### src/rtl/fetch_stage_if.sv
// Fetch stage bus bundle: control inputs from hazard/EX, instruction memory
// port and the IF/ID pipeline register outputs.
//   master : seen by fetch_stage (drives imem_addr and IF/ID fields)
//   slave  : seen by the surrounding pipeline / memory
// Optional macro FETCH_MISALIGN_TRAP_EN adds if_id_misalign.
interface fetch_stage_if;
   logic        stall;
   logic        redirect;
   logic [31:0] redirect_target;
   logic [31:0] imem_addr;
   logic [31:0] imem_instr;
   logic [31:0] if_id_pc;
   logic [31:0] if_id_pc4;
   logic [31:0] if_id_instr;
   logic        if_id_valid;
`ifdef FETCH_MISALIGN_TRAP_EN
   logic        if_id_misalign;

   modport master (
      input  stall, redirect, redirect_target, imem_instr,
      output imem_addr, if_id_pc, if_id_pc4, if_id_instr, if_id_valid,
             if_id_misalign
   );
   modport slave (
      output stall, redirect, redirect_target, imem_instr,
      input  imem_addr, if_id_pc, if_id_pc4, if_id_instr, if_id_valid,
             if_id_misalign
   );
`else
   modport master (
      input  stall, redirect, redirect_target, imem_instr,
      output imem_addr, if_id_pc, if_id_pc4, if_id_instr, if_id_valid
   );
   modport slave (
      output stall, redirect, redirect_target, imem_instr,
      input  imem_addr, if_id_pc, if_id_pc4, if_id_instr, if_id_valid
   );
`endif
endinterface

### src/rtl/fetch_stage.sv
// Instruction fetch stage: owns the PC, addresses the combinational
// instruction memory and fills the IF/ID pipeline register.
// Ports:
//   clk  - rising-edge clock
//   rst  - asynchronous active-high reset
//   bus  - fetch_stage_if.master (stall, redirect, redirect_target,
//          imem_addr, imem_instr, if_id_pc/pc4/instr/valid[/misalign])
// Edge priority: redirect > stall > normal advance.
// Optional macro FETCH_MISALIGN_TRAP_EN: misaligned redirect targets are
// delivered to decode as a valid NOP entry flagged if_id_misalign.
module fetch_stage #(
   parameter logic [31:0] RESET_PC  = 32'h0000_0000,
   parameter logic [31:0] NOP_INSTR = 32'h0000_0013
) (
   input  logic         clk,
   input  logic         rst,
   fetch_stage_if.master bus
);

   localparam logic [31:0] PC_STEP = 32'd4;

   logic [31:0] pc_q,       pc_d;
   logic [31:0] if_pc_q,    if_pc_d;
   logic [31:0] if_pc4_q,   if_pc4_d;
   logic [31:0] if_instr_q, if_instr_d;
   logic        if_valid_q, if_valid_d;
`ifdef FETCH_MISALIGN_TRAP_EN
   logic        if_mis_q,   if_mis_d;
   logic        pend_q,     pend_d;   // misaligned redirect awaiting delivery
   logic [31:0] pend_tgt_q, pend_tgt_d;
`endif

   // Next-state selection
   always_comb begin
      pc_d       = pc_q;
      if_pc_d    = if_pc_q;
      if_pc4_d   = if_pc4_q;
      if_instr_d = if_instr_q;
      if_valid_d = if_valid_q;
`ifdef FETCH_MISALIGN_TRAP_EN
      if_mis_d   = if_mis_q;
      pend_d     = pend_q;
      pend_tgt_d = pend_tgt_q;
`endif
      if (bus.redirect) begin
         // Fetch always proceeds from a word-aligned address
         pc_d       = bus.redirect_target & ~32'd3;
         if_pc_d    = 32'd0;
         if_pc4_d   = 32'd0;
         if_instr_d = NOP_INSTR;
         if_valid_d = 1'b0;
`ifdef FETCH_MISALIGN_TRAP_EN
         if_mis_d   = 1'b0;
         pend_d     = (bus.redirect_target[1:0] != 2'b00);
         pend_tgt_d = bus.redirect_target;
`endif
      end else if (!bus.stall) begin
         pc_d       = pc_q + PC_STEP;
`ifdef FETCH_MISALIGN_TRAP_EN
         if (pend_q) begin
            // Hand decode the raw target so it can raise the trap
            if_pc_d    = pend_tgt_q;
            if_pc4_d   = pend_tgt_q + PC_STEP;
            if_instr_d = NOP_INSTR;
            if_valid_d = 1'b1;
            if_mis_d   = 1'b1;
            pend_d     = 1'b0;
         end else begin
            if_pc_d    = pc_q;
            if_pc4_d   = pc_q + PC_STEP;
            if_instr_d = bus.imem_instr;
            if_valid_d = 1'b1;
            if_mis_d   = 1'b0;
         end
`else
         if_pc_d    = pc_q;
         if_pc4_d   = pc_q + PC_STEP;
         if_instr_d = bus.imem_instr;
         if_valid_d = 1'b1;
`endif
      end
   end

   // State registers
   always_ff @(posedge clk or posedge rst) begin
      if (rst) begin
         pc_q       <= RESET_PC;
         if_pc_q    <= 32'd0;
         if_pc4_q   <= 32'd0;
         if_instr_q <= NOP_INSTR;
         if_valid_q <= 1'b0;
`ifdef FETCH_MISALIGN_TRAP_EN
         if_mis_q   <= 1'b0;
         pend_q     <= 1'b0;
         pend_tgt_q <= 32'd0;
`endif
      end else begin
         pc_q       <= pc_d;
         if_pc_q    <= if_pc_d;
         if_pc4_q   <= if_pc4_d;
         if_instr_q <= if_instr_d;
         if_valid_q <= if_valid_d;
`ifdef FETCH_MISALIGN_TRAP_EN
         if_mis_q   <= if_mis_d;
         pend_q     <= pend_d;
         pend_tgt_q <= pend_tgt_d;
`endif
      end
   end

   assign bus.imem_addr   = pc_q;
   assign bus.if_id_pc    = if_pc_q;
   assign bus.if_id_pc4   = if_pc4_q;
   assign bus.if_id_instr = if_instr_q;
   assign bus.if_id_valid = if_valid_q;
`ifdef FETCH_MISALIGN_TRAP_EN
   assign bus.if_id_misalign = if_mis_q;
`endif

endmodule

### src/flat_wrapper.sv
// flat-port wrapper written by rule: the top's interface ports become plain ports
module fetch_stage_flat 
#(
   parameter logic [31:0] RESET_PC  = 32'h0000_0000,
   parameter logic [31:0] NOP_INSTR = 32'h0000_0013
)
  (clk, rst, bus_stall, bus_redirect, bus_redirect_target, bus_imem_instr, bus_imem_addr, bus_if_id_pc, bus_if_id_pc4, bus_if_id_instr, bus_if_id_valid);
  fetch_stage_if bus_i ();
  input  logic clk;
  input  logic rst;
  input wire logic [$bits(bus_i.stall)-1:0] bus_stall;
  input wire logic [$bits(bus_i.redirect)-1:0] bus_redirect;
  input wire logic [$bits(bus_i.redirect_target)-1:0] bus_redirect_target;
  input wire logic [$bits(bus_i.imem_instr)-1:0] bus_imem_instr;
  output wire logic [$bits(bus_i.imem_addr)-1:0] bus_imem_addr;
  output wire logic [$bits(bus_i.if_id_pc)-1:0] bus_if_id_pc;
  output wire logic [$bits(bus_i.if_id_pc4)-1:0] bus_if_id_pc4;
  output wire logic [$bits(bus_i.if_id_instr)-1:0] bus_if_id_instr;
  output wire logic [$bits(bus_i.if_id_valid)-1:0] bus_if_id_valid;
  assign bus_i.stall = bus_stall;
  assign bus_i.redirect = bus_redirect;
  assign bus_i.redirect_target = bus_redirect_target;
  assign bus_i.imem_instr = bus_imem_instr;
  assign bus_imem_addr = bus_i.imem_addr;
  assign bus_if_id_pc = bus_i.if_id_pc;
  assign bus_if_id_pc4 = bus_i.if_id_pc4;
  assign bus_if_id_instr = bus_i.if_id_instr;
  assign bus_if_id_valid = bus_i.if_id_valid;
  fetch_stage #(.RESET_PC(RESET_PC), .NOP_INSTR(NOP_INSTR)) u_core (.clk(clk), .rst(rst), .bus(bus_i));
endmodule
### config.mk
export PLATFORM = asap7
export DESIGN_NAME = fetch_stage_flat
export DESIGN_NICKNAME = d
export VERILOG_FILES = /design/src/rtl/fetch_stage_if.sv /design/src/rtl/fetch_stage.sv /design/src/flat_wrapper.sv
export SDC_FILE = /design/constraint.sdc
export NUM_CORES = 1
export LEC_CHECK = 0
export BUFFER_PORTS_ARGS = -buffer_cell BUFx2_ASAP7_75t_R
export CORE_MARGIN = 2
export CORE_UTILIZATION = 30
export CORNER = BC
export CTS_CLUSTER_DIAMETER = 25
export DETAILED_ROUTE_END_ITERATION = 7
export PLACE_DENSITY = 0.53
export SETUP_SLACK_MARGIN = 5.0
export SKIP_LAST_GASP = 1
export SLEW_MARGIN = 5
export SYNTH_ARGS = -nofsm -noshare
export SYNTH_HDL_FRONTEND = slang
export SYNTH_SLANG_ARGS = --single-unit
### constraint.sdc
# times in ps, capacitances in fF
create_clock -name clk -period 525 [get_ports clk]
set_input_delay 78.75 -clock clk [delete_from_list [all_inputs] [get_ports clk]]
set_output_delay 78.75 -clock clk [all_outputs]
set_load 2 [all_outputs]
==> summary.txt, run 1 <==
outcome: finished clean
Final Skew: 3.833 ps
fin area: 120.4 sq um
Core Util, Final: 0.3884
Critical Path Source Type: input port
complex-gate fraction of the synthesized area: 0.1683
main combinational cell family by area after synthesis: simple AND/OR/NAND/NOR gates
Pwr per Cell Area: 7649 nW/um^2
drt total wl: 2594 microns
Tmin final: 283.6 ps
maxcap violations: 0
Hold Path End: u_core.bus.imem_addr[5]$_DFFE_PP0P_
Period Utilization, post-route: 0.5402
FP Rows: 65
Via density: 6.340
post-CTS setup buffers: 0
sequential element share of the synthesized area: 0.4982
Layout area overhead: 27.58%
max incr delay on CP: 56 ps
CP Class: in2reg
clock sink count: 124
xor and xnor fraction of the mapped netlist area: 0.02720
Die Width: 21.73 microns
FF-to-FF Start: u_core.bus.imem_addr[6]$_DFFE_PP0P_
CTS tree: built
Critical Path AT: 336 ps
RSZ-0062 raised after global routing: false
Synth Instances: 684
most frequent cells in the layout: BUFx2 (195), INVx1 (133), DFFASRHQNx1 (124), TIEHIx1 (124), AND2x2 (82)
worst reg2reg endpoint: u_core.bus.if_id_pc4[23]$_DFFE_PP0P_
YS warnings: 1
ant diodes: 0
syn_area_per_cell: 0.1379 sq um
final antenna-violating net count: 0
port buffer count: 192
number of buffers created by CTS: 17
Chip Height: 21.73 microns
clock root cell: BUFx4
multi-input combinational cell area: 37.84 sq um
FF-to-FF path depth: 5
Area contributors post-synth: DFFASRHQNx1 (50%), AND2x2 (7.6%), INVx1 (6.3%)
CP max stage cell: BUFx3
Max Freq: 3526 MHz
CP endpoint kind: register
Simple-Gate Fraction of Synth Area: 0.2055
Critical Path RT: 577 ps
nets: 1,047
post-synth top area cell: DFFASRHQNx1
Adder-Cell Fraction of Synth Area: 0
Max clock buf depth: 2
DIE AREA: 472.3 sq um
Hold Crit Class: in2reg
Synth Register Bits: 124
DRC: 0
Rel. slew slack: 0.3390
Finished Layout Cells: 1,122
min-delay src: bus_redirect_target[5]
Vias: 7,113
Area after DPL: 114.9 sq um
setup TNS: 0 ps
top cell type's share of synthesized area: 0.4982
final setup vio count: 0
routed wl M3: 1140 microns
GR Util All Layers: 0.06592
first-pass GRT wire length: 3920 microns
hold path depth: 2
routed wl M4: 203 microns
Final Max Slew Viols: 0
share of cells above drive strength 1: 0.3871
commonest non-fill, non-tap cell in the layout: BUFx2
DRT iter0 DRCs: 224
cell breakdown of the critical path: BUFx3 > BUFx6f > NOR2x1 > AO21x1 > OA211x2 > AO21x1
Top Metal Used: M5
Core ar.: 309.9 sq um
# resized after CTS: 0
CTS H-tree depth: 4
Final Hold Fails: 0
Peak VDD IR: 2.360 mV
pin count of the biggest net entering global routing: 69
FF/Latch Area: 47.01 sq um
Max FO, Critical Path: 68
IO Count: 197
Filler cells: 1,733
1st-pass router iterations: 4
routability cong.: 0.5352
mapped cell area: 94.35 sq um
Tightest Pin Transition: 211.5 ps
total grt overflow: 0
M2 WL: 1074 microns
CTS Hold Bufs: 0
Worst path most repeated cell: AO21x1
register-to-register setup slack: 267 ps
starting density of the core: 0.3044
Clk Latency, worst-skew pair: 62 ps
clock slew at reported path FFs: 12 ps
Synth cell types: 29
Wirelength per Cell: 2.312 microns
Placed Instances: 1,090
hpwl dp: 1839 microns
vias in the first global route: 6,596
leakage power: 57.98 nW
[cell families after synthesis]
kind of cell / count (synthesis)
other cells: 2
flops: 124
xor+xnor: 16
buf+inv: 181
simple gates: 214
compound gates: 147
[critical path, delay by kind of cell]
family / cells / cell delay, ps
buffers and inverters: 2 / 92
AO/OA/AOI/OAI: 3 / 63
AND/OR/NAND/NOR: 1 / 38
[registers in the layout, indices dropped and copies added, names as in the netlist]
register	flops
u_core.bus.if_id_instr	32
u_core.bus.if_id_pc	31
u_core.bus.if_id_pc4	30
u_core.bus.if_id_valid	1
u_core.bus.imem_addr	30
[worst max path at each step]
stage | from | slack [ps] | endpoint
2_1_floorplan | rst | 121 | u_core.bus.if_id_instr[0]$_DFFE_PP1P_
3_3_place_gp | bus_redirect | 208 | u_core.bus.imem_addr[31]$_DFFE_PP0P_
3_5_place_dp | bus_redirect | 208 | u_core.bus.imem_addr[31]$_DFFE_PP0P_
4_1_cts | u_core.bus.imem_addr[16]$_DFFE_PP0P_ | 255 | bus_imem_addr[16]
5_1_grt | bus_stall | 246 | u_core.bus.imem_addr[4]$_DFFE_PP0P_
6_report | bus_stall | 241 | u_core.bus.imem_addr[4]$_DFFE_PP0P_
[power by group]
| group | internal, W | switching [W] |
|---|---|---|
| sequential | 0.000283 | 0.0000232 |
| combinational | 0.0000906 | 0.0000998 |
| clock | 0.000277 | 0.000147 |
[per-stage QoR]
stage | total power (W) | worst slack, ps | hold slack, ps
floorplan | 0.0004469 | 121.0 | 42.08
global placement | 0.0005046 | 208.1 | 44.18
detailed placement | 0.0005049 | 207.5 | 43.75
CTS | 0.0009325 | 254.8 | 25.89
global route | 0.0009551 | 245.8 | 25.32
finish | 0.0009208 | 241.4 | 28.43
[synthesized netlist by cell type, drive strengths merged]
cell / n
INV: 135
DFFASRHQN: 124
AND2: 82
AO21: 63
BUF: 46
NAND2: 44
OA211: 34
OR3: 32
AND3: 17
AO22: 16
OR4: 14
XNOR2: 14
OR2: 10
AO221: 9
AO32: 9
OA21: 7
OAI21: 7
NOR2: 5
NOR3: 4
OR5: 4
AND4: 2
XOR2: 2
AO211: 1
AOI211: 1
TIEHI: 1
TIELO: 1
[per-layer routing]
metal  GRT usage  vias up
M7             0        -
M6             0        0
M5       0.03125        0
M4       0.02782      142
M3        0.1205      355
M2        0.1454     3940
M1             -     2676
[cell type report]
class,instances,share of cell area
Timing Repair Buffer,198,0.1227
Inverter,135,0.04942
Multi-Input combinational cell,377,0.3143
Tie cell,126,0.04579
Sequential cell,124,0.3905
Tap cell,130,0.03149
Clock buffer,29,0.04397
Clock inverter,3,0.001817
Note: power is estimated with default switching activity, not from simulation.
==> inputs of run 2 (changes only) <==
--- a/config.mk
+++ b/config.mk
@@ -11,7 +11,7 @@
 export CORNER = BC
 export CTS_CLUSTER_DIAMETER = 25
 export DETAILED_ROUTE_END_ITERATION = 7
-export PLACE_DENSITY = 0.53
+export PLACE_DENSITY = 0.55
 export SETUP_SLACK_MARGIN = 5.0
 export SKIP_LAST_GASP = 1
 export SLEW_MARGIN = 5
==> constraint.sdc (replaced) <==
# times in ps, capacitances in fF
create_clock -name clk -period 240 [get_ports clk]
set_input_delay 36 -clock clk [delete_from_list [all_inputs] [get_ports clk]]
set_output_delay 36 -clock clk [all_outputs]
set_load 2 [all_outputs]
==> summary.txt, run 2 (synthesized netlist as in run 1, its figures left out) <==
Core ar.: 309.9 sq um
Hold Slack: 5.453 ps
CTS H-tree depth: 4
Tmin final: 224.8 ps
first-pass GRT wire length: 4013 microns
Layout area overhead: 34.88%
IO Count: 197
total grt overflow: 0
Vias: 7,554
Tightest Pin Transition: 194.9 ps
1st-pass router iterations: 4
Wirelength per Cell: 2.183 microns
GR Util All Layers: 0.06715
Hold Crit Class: in2async
commonest non-fill, non-tap cell in the layout: BUFx2
Chip Height: 21.73 microns
Peak VDD IR: 4.517 mV
routability cong.: 0.5412
Via density: 6.212
fin area: 127.3 sq um
Area after DPL: 117.3 sq um
number of buffers created by CTS: 17
final setup margin: 15.16 ps
Max clock buf depth: 2
clock slew at reported path FFs: 11 ps
Rel. slew slack: 0.3908
CTS tree: built
Clk Latency, worst-skew pair: 64 ps
DP Worst Slack: 8.765 ps
DIE AREA: 472.3 sq um
Final Hold Fails: 0
Critical Path Source Type: register
outcome: finished clean
Max FO, Critical Path: 10
Critical Path RT: 288 ps
nets: 1,141
hpwl dp: 1945 microns
final setup vio count: 0
ant diodes: 0
max FFs per register: 32
clock sink count: 124
Critical Path AT: 273 ps
CP endpoint kind: register
Pwr per Cell Area: 15,760 nW/um^2
setup TNS: 0 ps
RSZ-0062 raised after global routing: false
vias in the first global route: 6,955
FP Rows: 65
drt total wl: 2654 microns
Final Skew: 4.696 ps
Period Utilization, post-route: 0.9369
starting density of the core: 0.3044
Max Freq: 4448 MHz
final antenna-violating net count: 0
post-CTS setup buffers: 0
most frequent cells in the layout: BUFx2 (256), INVx1 (133), DFFASRHQNx1 (124), TIEHIx1 (124), AND2x2 (82)
share of cells above drive strength 1: 0.4411
clock root cell: BUFx4
port buffer count: 192
Final Max Slew Viols: 0
DRC: 0
maxcap violations: 0
Die Width: 21.73 microns
CP Class: reg2reg
DRT iter0 DRCs: 112
pin count of the biggest net entering global routing: 92
leakage power: 62.77 nW
total power: 0.002006 W
==> run 2: cell count changes in the layout (fill, tap and decap cells not counted) <==
cell    before  now
INVx4        0    4
BUFx6f       4    3
BUFx3        3   33
BUFx2      195  256
BUFx8        4    2
OR4x2        0    1
BUFx12       4    2
OR4x1       14   13
INVx5        0    4
==> run 2: what timing repair did <==
item | 4_1_cts | 5_1_grt
resized for setup | 0 | 1
endpoints found under the hold margin | 78 | 0
endpoints found under the setup margin | 0 | 2
hold buffers | 65 | 0
==> run 2: critical path, cell delays in order, from the launching register on <==
cell and delay [ps]:
DFFASRHQNx1 43, OR5x1 41, OR4x2 47, BUFx3 22
OR3x1 22, XNOR2x2 21, AO21x1 13
==> run 2: worst paths after layout <==
| kind | start | to | slack [ps] | cells past startpoint |
|---|---|---|---|---|
| setup / recovery | u_core.bus.imem_addr[10]$_DFFE_PP0P_ | u_core.bus.imem_addr[17]$_DFFE_PP0P_ | 15 | 6 |
| hold / removal | rst | u_core.bus.if_id_pc[27]$_DFFE_PP0P_ | 5 | 4 |
| setup reg to reg | u_core.bus.imem_addr[10]$_DFFE_PP0P_ | u_core.bus.imem_addr[17]$_DFFE_PP0P_ | 15 | 6 |
| hold reg to reg | u_core.bus.if_id_pc4[2]$_DFFE_PP0P_ | u_core.bus.if_id_pc4[2]$_DFFE_PP0P_ | 45 | 1 |
| max in group asynchronous | rst | u_core.bus.if_id_pc[21]$_DFFE_PP0P_ | 154 | 5 |
| min in group clk | bus_redirect_target[8] | u_core.bus.imem_addr[8]$_DFFE_PP0P_ | 6 | 3 |
==> run 2: final cells by class <==
class                           instances  area [sq um]
Clock inverter                         11        0.9769
Tap cell                              130         3.791
Sequential cell                       124         47.01
Timing Repair Buffer                  292         21.99
Tie cell                              126         5.511
Multi-Input combinational cell        377         37.85
Clock buffer                           21         4.184
Inverter                              135         5.949
Fill cell                            1616         182.6
==> run 2: report_power, final <==
group / internal, W / switching (W) / total (W)
registers: 0.000619 / 0.0000373 / 0.000656
clock network: 0.000514 / 0.000360 / 0.000874
logic: 0.000231 / 0.000244 / 0.000475
total: 0.00136 / 0.000641 / 0.00201
==> run 2: layer usage <==
layer,global-route usage,vias to the layer above,routed length [microns]
M1,-,2864,-
M2,0.1466,4110,1041
M3,0.1300,437,1251
M4,0.02823,139,234
M5,0.02404,2,127
M6,0,2,0
M7,0,-,0
==> run 2: metrics by stage <==
stage               cells    util
global route         1216  0.4106
finish               1216  0.4106
floorplan             808       -
detailed placement   1119  0.3786
CTS                  1216  0.4106
global placement     1119  0.3786
==> inputs of run 3 (changes only) <==
--- a/config.mk
+++ b/config.mk
@@ -9,6 +9,7 @@
 export CORE_MARGIN = 2
 export CORE_UTILIZATION = 30
 export CORNER = BC
+export CTS_BUF_LIST = BUFx2_ASAP7_75t_R
 export CTS_CLUSTER_DIAMETER = 25
 export DETAILED_ROUTE_END_ITERATION = 7
 export PLACE_DENSITY = 0.55
==> summary.txt, run 3 (synthesized netlist as in run 1, its figures left out) <==
CP endpoint kind: register
Max clock buf depth: 2
Hold Slack: 7.556 ps
commonest non-fill, non-tap cell in the layout: BUFx2
first-pass GRT wire length: 4006 microns
Tightest Pin Transition: 209.0 ps
Final Hold Fails: 0
pin count of the biggest net entering global routing: 92
RSZ-0062 raised after global routing: false
drt total wl: 2638 microns
Via density: 6.205
clock slew at reported path FFs: 29 ps
FP Rows: 65
Vias: 7,595
Final Skew: 4.985 ps
DIE AREA: 472.3 sq um
cell breakdown of the critical path: OR5x1 > OR4x2 > BUFx3 > OR3x1 > XNOR2x2 > AO21x1
routability cong.: 0.5412
max incr delay on CP: 47 ps
Period Utilization, post-route: 0.9460
starting density of the core: 0.3044
Die Width: 21.73 microns
FF-to-FF Start: u_core.bus.imem_addr[10]$_DFFE_PP0P_
maxcap violations: 0
Clk Latency, worst-skew pair: 61 ps
total grt overflow: 0
max FFs per register: 32
IO Count: 197
DRC: 0
Chip Height: 21.73 microns
CP max stage cell: OR4x2
Max Freq: 4404 MHz
leakage power: 60.02 nW
DRT iter0 DRCs: 135
CTS H-tree depth: 4
share of cells above drive strength 1: 0.4452
Final Max Slew Viols: 0
number of buffers created by CTS: 17
hpwl dp: 1945 microns
clock root cell: BUFx2
Max FO, Critical Path: 10
Peak VDD IR: 2.809 mV
CTS tree: built
final setup vio count: 0
CP Launch Point: u_core.bus.imem_addr[10]$_DFFE_PP0P_
clock sink count: 124
nets: 1,149
total power: 0.001592 W
1st-pass router iterations: 4
final antenna-violating net count: 0
Layout area overhead: 32.62%
Critical Path Source Type: register
setup TNS: 0 ps
Tmin final: 227.0 ps
CP Class: reg2reg
ant diodes: 0
Pwr per Cell Area: 12,730 nW/um^2
Critical Path RT: 287 ps
Hold Crit Class: in2reg
vias in the first global route: 6,951
Core ar.: 309.9 sq um
Rel. slew slack: 0.3467
Wirelength per Cell: 2.155 microns
GR Util All Layers: 0.06688
Critical Path AT: 274 ps
min-delay src: bus_redirect_target[31]
most frequent cells in the layout: BUFx2 (281), INVx1 (133), DFFASRHQNx1 (124), TIEHIx1 (124), AND2x2 (82)
outcome: finished clean
port buffer count: 192
## run 3: cell count changes in the layout (fill, tap and decap cells not counted), sizes merged
cell / change
INV: +4
BUF: +4
## run 3: layout make-up
type | instances | area [sq um]
Sequential cell | 124 | 47.01
Fill cell | 1632 | 184.8
Clock buffer | 17 | 1.239
Tie cell | 126 | 5.511
Inverter | 135 | 5.949
Tap cell | 130 | 3.791
Multi-Input combinational cell | 377 | 37.85
Timing Repair Buffer | 300 | 22.57
Clock inverter | 15 | 1.210
## run 3: metrics by stage
| stage | instances | instance area (sq um) | worst slack [ps] | util |
|---|---|---|---|---|
| 2_1_floorplan | 808 | 99.79 | 17.63 | - |
| 3_3_place_gp | 1119 | 117.3 | 9.592 | 0.3786 |
| 3_5_place_dp | 1119 | 117.3 | 8.765 | 0.3786 |
| 4_1_cts | 1218 | 124.7 | 11.94 | 0.4024 |
| 5_1_grt | 1224 | 125.1 | 5.463 | 0.4038 |
| 6_report | 1224 | 125.1 | 12.96 | 0.4038 |
## run 3: what timing repair did
item | in CTS | in global routing
endpoints found under the hold margin | 82 | 6
setup endpoints to repair | 1 | 0
hold buffers | 67 | 6
gates resized for setup | 1 | 0
setup buffers | 0 | 0
## run 3: metal layers
layer	wire [microns]	global-route usage	up-vias
M7	0	0	-
M4	232	0.02701	135
M6	0	0	2
M3	1237	0.1296	457
M2	1038	0.1466	4119
M1	-	-	2880
M5	129	0.02430	2
## run 3: worst max-delay path: cells and delay by family (launching register included)
kind / cells / cell delay (ps)
XOR/XNOR: 1 / 21
flip-flops: 1 / 47
AO/OA/AOI/OAI: 1 / 13
AND/OR/NAND/NOR: 3 / 110
buffers and inverters: 1 / 22
## run 3: path summary, 6_finish.rpt
check / endpoint / slack (ps) / cells past startpoint
max: u_core.bus.imem_addr[17]$_DFFE_PP0P_ / 13 / 6
min: u_core.bus.imem_addr[31]$_DFFE_PP0P_ / 8 / 3
max reg2reg: u_core.bus.imem_addr[17]$_DFFE_PP0P_ / 13 / 6
min reg2reg: u_core.bus.if_id_pc4[2]$_DFFE_PP0P_ / 44 / 1
max in group asynchronous: u_core.bus.if_id_pc4[30]$_DFFE_PP0P_ / 139 / 6
min in group asynchronous: u_core.bus.if_id_pc[8]$_DFFE_PP0P_ / 20 / 5
## run 3: power by group
part | leakage (nW) | total, W | internal, W | switching (W)
registers | 13.6 | 0.000651 | 0.000614 | 0.0000372
logic | 44.8 | 0.000478 | 0.000233 | 0.000245
clock network | 1.60 | 0.000463 | 0.000132 | 0.000331
total | 60.0 | 0.00159 | 0.000979 | 0.000613
